$ cat config.mk
export PLATFORM = asap7
export DESIGN_NAME = uart_rx
export DESIGN_NICKNAME = d
export VERILOG_FILES = /design/src/rtl/uart_pkg.sv /design/src/rtl/uart_sync.sv /design/src/rtl/uart_rx.sv
export SDC_FILE = /design/constraint.sdc
export NUM_CORES = 1
export LEC_CHECK = 0
export ABC_AREA = 1
export BUFFER_PORTS_ARGS = -buffer_cell BUFx2_ASAP7_75t_R
export CAP_MARGIN = 25
export CELL_PAD_IN_SITES_DETAIL_PLACEMENT = 1
export CELL_PAD_IN_SITES_GLOBAL_PLACEMENT = 1
export CORE_UTILIZATION = 40
export CORNER = BC
export DETAILED_ROUTE_END_ITERATION = 12
export MAX_ROUTING_LAYER = M5
export PLACE_DENSITY = 0.68
export SYNTH_ARGS = -nofsm -noshare
export SYNTH_HDL_FRONTEND = slang
export SYNTH_SLANG_ARGS = --single-unit
$ cat constraint.sdc
# times in ps, capacitances in fF
create_clock -name Clk -period 205 [get_ports Clk]
set_input_delay 30.75 -clock Clk [delete_from_list [all_inputs] [get_ports Clk]]
set_output_delay 30.75 -clock Clk [all_outputs]
set_load 1 [all_outputs]
$ cat src/rtl/uart_pkg.sv
// Shared UART definitions: receiver state encoding and default frame geometry
// common to the receiver and the future transmitter.
package uart_pkg;

    localparam int UART_OVERSAMPLE = 16;
    localparam int UART_DATA_BITS  = 8;

    typedef enum logic [1:0] {
        IDLE  = 2'd0,
        START = 2'd1,
        DATA  = 2'd2,
        STOP  = 2'd3
    } uart_rx_state_t;

endpackage

$ cat src/rtl/uart_sync.sv
// Two-flop synchroniser for an asynchronous single-bit input; the reset value
// is a parameter so idle-high and idle-low lines can share it.
module uart_sync #(
    parameter logic RESET_VAL = 1'b1
) (
    input  logic Clk,
    input  logic Resetn,
    input  logic d,
    output logic q
);

    logic meta_r;
    logic sync_r;

    // Metastability chain: d -> meta_r -> sync_r
    always_ff @(posedge Clk or negedge Resetn) begin
        if (!Resetn) begin
            meta_r <= RESET_VAL;
            sync_r <= RESET_VAL;
        end else begin
            meta_r <= d;
            sync_r <= meta_r;
        end
    end

    assign q = sync_r;

endmodule

$ cat src/rtl/uart_rx.sv
// Oversampling UART receiver: start validation, mid-bit data sampling, stop
// check, and a single-entry valid/ready holding register with error pulses.
module uart_rx
    import uart_pkg::*;
#(
    parameter int DATA_BITS  = UART_DATA_BITS,
    parameter int OVERSAMPLE = UART_OVERSAMPLE
) (
    input  logic                 Clk,
    input  logic                 Resetn,
    input  logic                 baud_tick,
    input  logic                 rx,
    output logic [DATA_BITS-1:0] rx_data,
    output logic                 rx_valid,
    input  logic                 rx_ready,
    output logic                 frame_error,
    output logic                 overrun
);

    localparam int TW = $clog2(OVERSAMPLE);
    localparam int BW = (DATA_BITS > 1) ? $clog2(DATA_BITS) : 1;

    localparam logic [TW-1:0] TICK_ZERO = TW'(0);
    localparam logic [TW-1:0] TICK_ONE  = TW'(1);
    localparam logic [TW-1:0] TICK_MID  = TW'(OVERSAMPLE / 2 - 1);
    localparam logic [TW-1:0] TICK_LAST = TW'(OVERSAMPLE - 1);
    localparam logic [BW-1:0] BIT_ZERO  = BW'(0);
    localparam logic [BW-1:0] BIT_ONE   = BW'(1);
    localparam logic [BW-1:0] BIT_LAST  = BW'(DATA_BITS - 1);

    logic                 rx_s;
    uart_rx_state_t       state_r;
    logic [TW-1:0]        tick_cnt_r;
    logic [BW-1:0]        bit_cnt_r;
    logic [DATA_BITS-1:0] shift_r;
    logic                 stop_hit_s;
    logic                 frame_ok_s;
    logic                 frame_bad_s;
    logic                 drain_s;

    uart_sync #(.RESET_VAL(1'b1)) u_sync (
        .Clk    (Clk),
        .Resetn (Resetn),
        .d      (rx),
        .q      (rx_s)
    );

    // Stop-bit sample point and holding-register handshake decode
    always_comb begin
        stop_hit_s = 1'b0;
        if (baud_tick && (state_r == STOP) && (tick_cnt_r == TICK_LAST)) begin
            stop_hit_s = 1'b1;
        end else begin
            stop_hit_s = 1'b0;
        end
        frame_ok_s  = stop_hit_s & rx_s;
        frame_bad_s = stop_hit_s & ~rx_s;
        drain_s     = rx_valid & rx_ready;
    end

    // Frame FSM: everything advances only on baud_tick
    always_ff @(posedge Clk or negedge Resetn) begin
        if (!Resetn) begin
            state_r    <= IDLE;
            tick_cnt_r <= TICK_ZERO;
            bit_cnt_r  <= BIT_ZERO;
            shift_r    <= {DATA_BITS{1'b0}};
        end else if (baud_tick) begin
            case (state_r)
                IDLE: begin
                    if (!rx_s) begin
                        state_r    <= START;
                        tick_cnt_r <= TICK_ZERO;
                    end
                end
                START: begin
                    if (tick_cnt_r == TICK_MID) begin
                        // Still low at mid start bit: genuine frame; else a glitch
                        state_r    <= rx_s ? IDLE : DATA;
                        tick_cnt_r <= TICK_ZERO;
                        bit_cnt_r  <= BIT_ZERO;
                    end else begin
                        tick_cnt_r <= tick_cnt_r + TICK_ONE;
                    end
                end
                DATA: begin
                    tick_cnt_r <= tick_cnt_r + TICK_ONE;
                    if (tick_cnt_r == TICK_LAST) begin
                        shift_r   <= {rx_s, shift_r[DATA_BITS-1:1]};
                        bit_cnt_r <= bit_cnt_r + BIT_ONE;
                        if (bit_cnt_r == BIT_LAST) begin
                            state_r <= STOP;
                        end
                    end
                end
                STOP: begin
                    tick_cnt_r <= tick_cnt_r + TICK_ONE;
                    if (tick_cnt_r == TICK_LAST) begin
                        state_r <= IDLE;
                    end
                end
                default: begin
                    state_r    <= IDLE;
                    tick_cnt_r <= TICK_ZERO;
                end
            endcase
        end
    end

    // Holding register and one-cycle error pulses
    always_ff @(posedge Clk or negedge Resetn) begin
        if (!Resetn) begin
            rx_data     <= {DATA_BITS{1'b0}};
            rx_valid    <= 1'b0;
            frame_error <= 1'b0;
            overrun     <= 1'b0;
        end else begin
            frame_error <= frame_bad_s;
            overrun     <= frame_ok_s & rx_valid & ~rx_ready;
            if (frame_ok_s && (!rx_valid || rx_ready)) begin
                rx_data  <= shift_r;
                rx_valid <= 1'b1;
            end else if (drain_s) begin
                rx_valid <= 1'b0;
            end
        end
    end

endmodule

==> flow_summary.toml, run 1 <==
[outcome]
status = "finished, final reports clean"

[sta]
maxClockFrequency_ghz = 5.21
timing.final.setup_violations = 0
rsz0062_at_grt = "no"
min_period_ps = 192
slew_violations = 0
timing_worst_slew_pin_value_ps = 100
fin_setup_tns_ps = 0
max-slew-margin-rel = 0.687
post-route-period-util = 0.936
finClkSkew_ps = 2.94
report.final.hold_viol_count = 0

[synth]
postSynthAreaPerCell_sq_um = 0.146
syn_area_sq_um = 24.6
ys_warn_count = 1
flip_flop_and_latch_count_after_synthesis = 30
synthesis.instances = 168
synthDominantAreaCellType = "DFFASRHQNx1_ASAP7_75t_R"
synth-seq-area-share = 0.462
ys_top_cells_by_area = "DFFASRHQNx1_ASAP7_75t_R, NAND3x1_ASAP7_75t_R, NAND2x1_ASAP7_75t_R"
postSynth.topFlopCell = "DFFASRHQNx1_ASAP7_75t_R"
synth_top_area_share = 0.462
ys_types = 23
async_flop_share = 1.00

[power]
total_leakage_power_nw = 13.3
post-layout-total-power_mw = 0.641
power.density_cell_area_nw_per_um2 = 21600
irDropWorstVdd_v = 0.00447

[cells_and_area]
multiInputGateArea_sq_um = 11.4
antenna_cells = 0
fin_nets = 227
post_route_cells_drive_above_1_share = 0.207
sequential_cell_area_sq_um = 11.4
nFillCells = 394
syn_to_layout_area_delta_pct = 20.4
final_util = 0.504

[cts]
total_clock_sinks = 30
cts_setup_buffers = 0
cts.reportedPaths.clkPinSlew_ps = 21
clockBufferDepth = 2
worst_skew_pair.late_latency_ps = 36
cts.htree.levels = 2
cts_root_buf = "BUFx2_ASAP7_75t_R"
clock_tree_from_tritoncts = "built"
hold_buffers = 1
clock_buffer_count_from_cts = 5
post_cts_resize_count = 0

[floorplanning]
core_region_area_sq_um = 58.8
ioPinCount = 16
core.rowCount = 28
chipWidth_um = 9.84
die_h_um = 9.84
floorplan.die_area_sq_um = 96.9
effective_utilization_at_floorplan = 0.419

[global_routing]
grt_pass1_vias = 1527
grtUsageTotal = 0.0714
gr-total-overflow = 0
grt_first_pass_wirelength_um = 689
maximum_number_of_pins_on_one_net_before_global_route_repair = 31

[route]
routed-wl-m3_um = 188
first_iter_violations = 15
detail_route.wl_per_cell_um = 1.44
m4WireLength_um = 20
drt_wl_total_um = 400
m2Wirelength_um = 180
drc = 0
viasPerCell = 5.43
dr.pass1.iters = 2
remaining_antenna_violation_count = 0
via_count = 1509

[place]
half_perimeter_wire_length_after_placement_um = 314
routabilityCongestion = 0.583
portBuffers = 15

[worst_setup_path]
startpoint = "tick_cnt_r[0]"
crit_path_end_kind = "flip-flop"
r2r_slack_ps = 13
worst-path-max-fanout = 16
reg2reg_from = "tick_cnt_r[0]"
worst-endpoint-required_ps = 228
worst_reg_to_reg_path_cell_count = 5
timing.critical_path.from_type = "flip-flop"
crit_arrival_ps = 215
critPathKind = "flip-flop to flip-flop"

[flow_run]
max_cap_viol_count = 0

[hold_path]
hold_class = "input pin to asynchronous set/reset pin"
-- path summary, 6_finish.rpt --
kind / endpoint
max: shift_r[5]
min: bit_cnt_r[2]
max reg2reg: shift_r[5]
min reg2reg: u_sync.q
max in group asynchronous: u_sync.q
min in group Clk: u_sync.meta_r
-- area by class of cell --
type                       count  share of cell area
sequential                    30               0.384
multi-input combinational    101               0.383
timing repair buffer          22              0.0566
tap                           56              0.0551
inverter                      32              0.0492
tie                           30              0.0443
clock buffer                   7              0.0280
-- logic make-up after synthesis --
kind of cell / count (synthesis) / synth area share
AND/OR/NAND/NOR: 64 / 0.298
AO/OA/AOI/OAI: 36 / 0.157
buffers and inverters: 36 / 0.0746
flip-flops: 30 / 0.462
XOR/XNOR: 1 / 0.00652
other: 1 / 0.00178
-- stage by stage --
stage	setup slack (ps)	instance area, sq um	hold WS, ps	cells
after detailed placement	17.2	28.7	31.9	269
after floorplan	21.4	25.9	4.96	197
final	13.2	29.6	7.63	278
after global routing	8.32	29.6	7.82	278
after CTS	14.5	29.6	0.826	277
after global placement	19.1	28.7	31.7	269
-- state kept, by name, indices dropped and copies added (netlist names) --
name and count:
rx_valid 1, bit_cnt_r 3, u_sync.q 1, overrun 1, tick_cnt_r 4, state_r 2
frame_error 1, shift_r 8, rx_data 8, u_sync.meta_r 1
-- cells in the final DEF (no fill, tap or decap), drive strengths merged --
cell type	n
NAND3	16
OAI21	14
OA21	1
XNOR2	1
AND2	3
OAI22	1
TIEHI	30
NOR3	2
BUF	29
DFFASRHQN	30
AND3	3
AOI21	7
INV	32
NAND2	23
NOR2	17
AO21	13
-- routing by layer --
metal / up-vias / share of wire / global-route usage
M1: 600 / - / -
M2: 849 / 0.45 / 0.129
M3: 49 / 0.47 / 0.101
M4: 11 / 0.050 / 0.0225
M5: 0 / 0.025 / 0.0169
M6: 0 / 0 / -
M7: - / 0 / -
-- worst max-delay path, stage by stage (launching register included) --
cell and delay, ps:
DFFASRHQNx1_ASAP7_75t_R 57, NOR2x2_ASAP7_75t_R 27, NAND2x2_ASAP7_75t_R 21, NOR2x2_ASAP7_75t_R 17, NAND2x2_ASAP7_75t_R 29, AO21x2_ASAP7_75t_R 24
-- cell usage after synthesis, types with 2 or more instances --
cell type                number
OAI21x1_ASAP7_75t_R          14
BUFx2_ASAP7_75t_R             2
INVx2_ASAP7_75t_R             4
NAND2x2_ASAP7_75t_R           2
INVx1_ASAP7_75t_R            28
NOR2x1_ASAP7_75t_R           14
NAND2x1_ASAP7_75t_R          21
AO21x1_ASAP7_75t_R           11
NOR3x1_ASAP7_75t_R            2
DFFASRHQNx1_ASAP7_75t_R      30
AO21x2_ASAP7_75t_R            2
AOI21x1_ASAP7_75t_R           7
NAND3x1_ASAP7_75t_R          15
AND2x2_ASAP7_75t_R            3
NOR2x2_ASAP7_75t_R            3
AND3x1_ASAP7_75t_R            3
-- power by group --
| part | internal (mW) | switching [mW] | total, mW | leakage, nW |
|---|---|---|---|---|
| clock network | 0.0983 | 0.0747 | 0.173 | 0.674 |
| logic | 0.0886 | 0.158 | 0.247 | 9.53 |
| registers | 0.181 | 0.0407 | 0.221 | 3.11 |
(Power assumes the default switching activity.)
==> inputs of run 2 (changes only) <==
--- a/config.mk
+++ b/config.mk
@@ -13,6 +13,7 @@
 export CORE_UTILIZATION = 40
 export CORNER = BC
 export DETAILED_ROUTE_END_ITERATION = 12
+export GPL_TIMING_DRIVEN = 0
 export MAX_ROUTING_LAYER = M5
 export PLACE_DENSITY = 0.68
 export SYNTH_ARGS = -nofsm -noshare
==> flow_summary.toml, run 2 (synthesis results as in run 1) <==
[outcome]
status = "finished, final reports clean"

[cells_and_area]
post_route_cell_area_sq_um = 29.5
registers_with_the_most_flip_flops = "rx_data x8, shift_r x8, tick_cnt_r x4"
layoutNonFillerInstCount = 276
post_route_cells_drive_above_1_share = 0.200
fin_nets = 225
mostFrequentLayoutCells = "DFFASRHQNx1_ASAP7_75t_R, TIEHIx1_ASAP7_75t_R, INVx1_ASAP7_75t_R"
syn_to_layout_area_delta_pct = 20.0
final_util = 0.502
nFillCells = 399
antenna_cells = 0

[worst_setup_path]
startpoint = "tick_cnt_r[1]"
r2r_slack_ps = 8
critPathKind = "flip-flop to flip-flop"
reg2reg_to = "shift_r[5]"
crit_arrival_ps = 231
crit_path_end_kind = "flip-flop"
reg2reg_from = "tick_cnt_r[1]"
timing.critical_path.from_type = "flip-flop"
worst_reg_to_reg_path_cell_count = 7
worst-path-max-fanout = 10
worst-endpoint-required_ps = 238

[floorplanning]
die_h_um = 9.84
ioPinCount = 16
chipWidth_um = 9.84
floorplan.die_area_sq_um = 96.9
effective_utilization_at_floorplan = 0.419
core.rowCount = 28
core_region_area_sq_um = 58.8

[place]
placement.cell_area_sq_um = 28.5
portBuffers = 14
routabilityCongestion = 0.548
dpl.cell_count = 267
half_perimeter_wire_length_after_placement_um = 304

[hold_path]
whs_path_depth = 2
hold_class = "input pin to flip-flop"
holdCritStartpoint = "rx"
endpoint_with_the_worst_hold_slack = "u_sync.meta_r"

[route]
viasPerCell = 5.36
via_count = 1479
remaining_antenna_violation_count = 0
drt_wl_total_um = 395
first_iter_violations = 11
drc = 0
dr.pass1.iters = 2
detail_route.wl_per_cell_um = 1.43

[sta]
slew_violations = 0
post-route-period-util = 0.962
rsz0062_at_grt = "no"
fin_setup_tns_ps = 0
min_period_ps = 197
timing.final.setup_violations = 0
finClkSkew_ps = 3.21
timing_worst_slew_pin_value_ps = 97.7
report.final.hold_viol_count = 0
maxClockFrequency_ghz = 5.07
max-slew-margin-rel = 0.695

[global_routing]
maximum_number_of_pins_on_one_net_before_global_route_repair = 31
grt_pass1_vias = 1477
grtUsageTotal = 0.0705
grt_first_pass_wirelength_um = 677
gr-total-overflow = 0

[cts]
post_cts_resize_count = 0
clock_buffer_count_from_cts = 5
cts.reportedPaths.clkPinSlew_ps = 21
clock_tree_from_tritoncts = "built"
cts.htree.levels = 2
clockBufferDepth = 2
worst_skew_pair.late_latency_ps = 37
total_clock_sinks = 30
cts_root_buf = "BUFx2_ASAP7_75t_R"

[power]
total_leakage_power_nw = 13.2
irDropWorstVdd_v = 0.00448
power.density_cell_area_nw_per_um2 = 21800

[flow_run]
max_cap_viol_count = 0
## run 2: changes by cell type in the layout (fill, tap and decap cells not counted), sizes merged
cell  change
BUF       -2
## run 2: worst max-delay path, stage by stage, from the launching register on
cell	delay [ps]
DFFASRHQNx1_ASAP7_75t_R	57
NOR2x2_ASAP7_75t_R	26
NAND2x2_ASAP7_75t_R	21
NOR2x2_ASAP7_75t_R	17
NAND2x2_ASAP7_75t_R	21
BUFx6f_ASAP7_75t_R	21
NOR2x1_ASAP7_75t_R	8
AO21x2_ASAP7_75t_R	18
## run 2: worst max-delay path by stage
stage                       endpoint  cells after the start
after detailed placement  shift_r[5]                      7
final                     shift_r[5]                      7
after global placement    shift_r[6]                      7
after global routing      shift_r[5]                      7
after floorplan           shift_r[5]                      7
after CTS                 shift_r[5]                      7
## run 2: cell type report
class,instances,area [sq um],area share
well taps,56,1.63,0.0553
tie cells,30,1.31,0.0444
repair buffers,16,1.18,0.0400
flip-flops and latches,30,11.4,0.385
inverters,32,1.46,0.0494
clock buffers,7,0.831,0.0281
multi-input cells,101,11.4,0.385
plain buffers,4,0.379,0.0128
## run 2: per-layer routing
layer / global-route usage / wire (um)
M2: 0.129 / 180
M3: 0.101 / 182
M4: 0.0191 / 23
M5: 0.0160 / 9
M6: - / 0
M7: - / 0
## run 2: power by group
part           switching [mW]  internal (mW)  total [mW]
sequential             0.0326          0.181       0.213
combinational           0.168         0.0898       0.257
clock                  0.0736         0.0983       0.172
## run 2: through the flow
step	hold slack (ps)	power (mW)	setup slack, ps
3_5_place_dp	32.2	0.469	7.76
5_1_grt	0.121	0.666	2.34
6_report	2.48	0.642	7.88
2_1_floorplan	4.96	0.442	21.4
4_1_cts	1.63	0.641	5.34
3_3_place_gp	31.6	0.464	10.5
## run 2: what timing repair did
item | CTS | global route
hold buffers | 1 | 0
hold endpoints to repair | 1 | 0
setup endpoints to repair | 0 | 2
setup buffers | 0 | 1
==> inputs of run 3 (changes only) <==
--- a/config.mk
+++ b/config.mk
@@ -10,12 +10,12 @@
 export CAP_MARGIN = 25
 export CELL_PAD_IN_SITES_DETAIL_PLACEMENT = 1
 export CELL_PAD_IN_SITES_GLOBAL_PLACEMENT = 1
-export CORE_UTILIZATION = 40
+export CORE_UTILIZATION = 25
 export CORNER = BC
 export DETAILED_ROUTE_END_ITERATION = 12
 export GPL_TIMING_DRIVEN = 0
 export MAX_ROUTING_LAYER = M5
-export PLACE_DENSITY = 0.68
+export PLACE_DENSITY = 0.48
 export SYNTH_ARGS = -nofsm -noshare
 export SYNTH_HDL_FRONTEND = slang
 export SYNTH_SLANG_ARGS = --single-unit
==> constraint.sdc (replaced) <==
# times in ps, capacitances in fF
create_clock -name Clk -period 190 [get_ports Clk]
set_input_delay 28.5 -clock Clk [delete_from_list [all_inputs] [get_ports Clk]]
set_output_delay 28.5 -clock Clk [all_outputs]
set_load 1 [all_outputs]
==> flow_summary.toml, run 3 (synthesis results as in run 1) <==
[global_routing]
grt_first_pass_wirelength_um = 723
gr-total-overflow = 0
grt_pass1_vias = 1428
grtUsageTotal = 0.0539
maximum_number_of_pins_on_one_net_before_global_route_repair = 31

[cells_and_area]
syn_to_layout_area_delta_pct = 26.6
nFillCells = 553
post_route_cells_drive_above_1_share = 0.247
post_route_cell_area_sq_um = 31.2
antenna_cells = 0
registers_with_the_most_flip_flops = "rx_data x8, shift_r x8, tick_cnt_r x4"
mostFrequentLayoutCells = "DFFASRHQNx1_ASAP7_75t_R, TIEHIx1_ASAP7_75t_R, INVx1_ASAP7_75t_R"
fin_nets = 235
layoutNonFillerInstCount = 303
final_util = 0.324

[worst_setup_path]
critPathKind = "flip-flop to flip-flop"
timing.critical_path.from_type = "flip-flop"
crit_path_end_kind = "flip-flop"
worst-path-max-fanout = 6
crit_arrival_ps = 207
worst-endpoint-required_ps = 216

[sta]
timing_worst_slew_pin_value_ps = 100
rsz0062_at_grt = "no"
report.final.hold_viol_count = 0
min_period_ps = 182
finClkSkew_ps = 2.54
timing.final.setup_violations = 0
slew_violations = 0
max-slew-margin-rel = 0.686
maxClockFrequency_ghz = 5.51
post-route-period-util = 0.956

[place]
dpl.cell_count = 283
half_perimeter_wire_length_after_placement_um = 315
portBuffers = 14
routabilityCongestion = 0.529
placement.cell_area_sq_um = 29.0

[route]
via_count = 1509
viasPerCell = 4.98
first_iter_violations = 27
remaining_antenna_violation_count = 0
detail_route.wl_per_cell_um = 1.45
dr.pass1.iters = 2
drt_wl_total_um = 438
drc = 0

[cts]
cts_root_buf = "BUFx2_ASAP7_75t_R"
clock_tree_from_tritoncts = "built"
total_clock_sinks = 30
cts.htree.levels = 2
clock_buffer_count_from_cts = 5
worst_skew_pair.late_latency_ps = 37
cts.reportedPaths.clkPinSlew_ps = 21
clockBufferDepth = 2

[floorplanning]
ioPinCount = 16
core.rowCount = 36
effective_utilization_at_floorplan = 0.256
core_region_area_sq_um = 96.1
die_h_um = 11.9
floorplan.die_area_sq_um = 142
chipWidth_um = 11.9

[hold_path]
hold_class = "input pin to asynchronous set/reset pin"

[outcome]
status = "finished, final reports clean"

[power]
post-layout-total-power_mw = 0.731
total_leakage_power_nw = 14.4
power.density_cell_area_nw_per_um2 = 23500
irDropWorstVdd_v = 0.00570

[flow_run]
max_cap_viol_count = 0
## run 3: cell types whose count changed in the layout (fill, tap and decap cells not counted)
cell                previous run  this run
BUFx12_ASAP7_75t_R             2         0
NOR3x1_ASAP7_75t_R             2         1
NOR2x1_ASAP7_75t_R            14        13
BUFx3_ASAP7_75t_R              2        10
NOR3x2_ASAP7_75t_R             0         1
NOR2x2_ASAP7_75t_R             3         4
BUFx8_ASAP7_75t_R              0         3
BUFx2_ASAP7_75t_R             22        23
BUFx6f_ASAP7_75t_R             1         2
## run 3: worst paths after layout
check	start	to	slack (ps)	cells past startpoint
max in group asynchronous	Resetn	u_sync.q	141	1
max	state_r[0]	state_r[0]	8	7
min	Resetn	bit_cnt_r[1]	5	1
min in group Clk	rx	u_sync.meta_r	11	3
min reg2reg	u_sync.meta_r	u_sync.q	30	1
max reg2reg	state_r[0]	state_r[0]	8	7
## run 3: stage by stage
step	hold WS [ps]	setup TNS [ps]	worst slack, ps
4_1_cts	6.26	0	0.0170
3_3_place_gp	29.7	-58.5	-8.98
6_report	4.53	0	8.44
2_1_floorplan	2.71	0	6.44
5_1_grt	5.80	0	0.547
3_5_place_dp	29.7	-62.5	-9.33
## run 3: worst max-delay path, cell delays in order (launching register included)
cell and delay (ps):
DFFASRHQNx1_ASAP7_75t_R 41, BUFx3_ASAP7_75t_R 20, NAND2x1_ASAP7_75t_R 18, OAI21x1_ASAP7_75t_R 24
INVx1_ASAP7_75t_R 21, NAND3x1_ASAP7_75t_R 25, OAI21x1_ASAP7_75t_R 10, NAND2x1_ASAP7_75t_R 11
## run 3: per-layer routing
| layer | share of wire | wire (um) | track usage | vias to the layer above |
|---|---|---|---|---|
| M7 | 0 | 0 | - | - |
| M3 | 0.46 | 200 | 0.0748 | 33 |
| M2 | 0.47 | 205 | 0.100 | 845 |
| M5 | 0.032 | 14 | 0.0147 | 0 |
| M4 | 0.039 | 17 | 0.0139 | 15 |
| M6 | 0 | 0 | - | 0 |
| M1 | - | - | - | 616 |
## run 3: what timing repair did
item,4_1_cts,5_1_grt
setup endpoints to repair,16,12
endpoints found under the hold margin,1,0
hold buffers,2,0
resized for setup,2,0
setup buffers,2,8
pin swaps,0,2
## run 3: area by class of cell
type	instances	area [sq um]	share of cell area
Timing Repair Buffer	26	2.10	0.0674
Inverter	32	1.46	0.0468
Sequential cell	30	11.4	0.365
Tap cell	72	2.10	0.0674
Multi-Input combinational cell	101	11.5	0.371
Clock buffer	8	0.889	0.0285
Buffer	4	0.379	0.0122
Tie cell	30	1.31	0.0421
## run 3: power breakdown
group / total, mW / switching [mW] / internal [mW]
Clock: 0.190 / 0.0839 / 0.106
Combinational: 0.314 / 0.191 / 0.123
Sequential: 0.227 / 0.0325 / 0.195
Total: 0.731 / 0.308 / 0.423
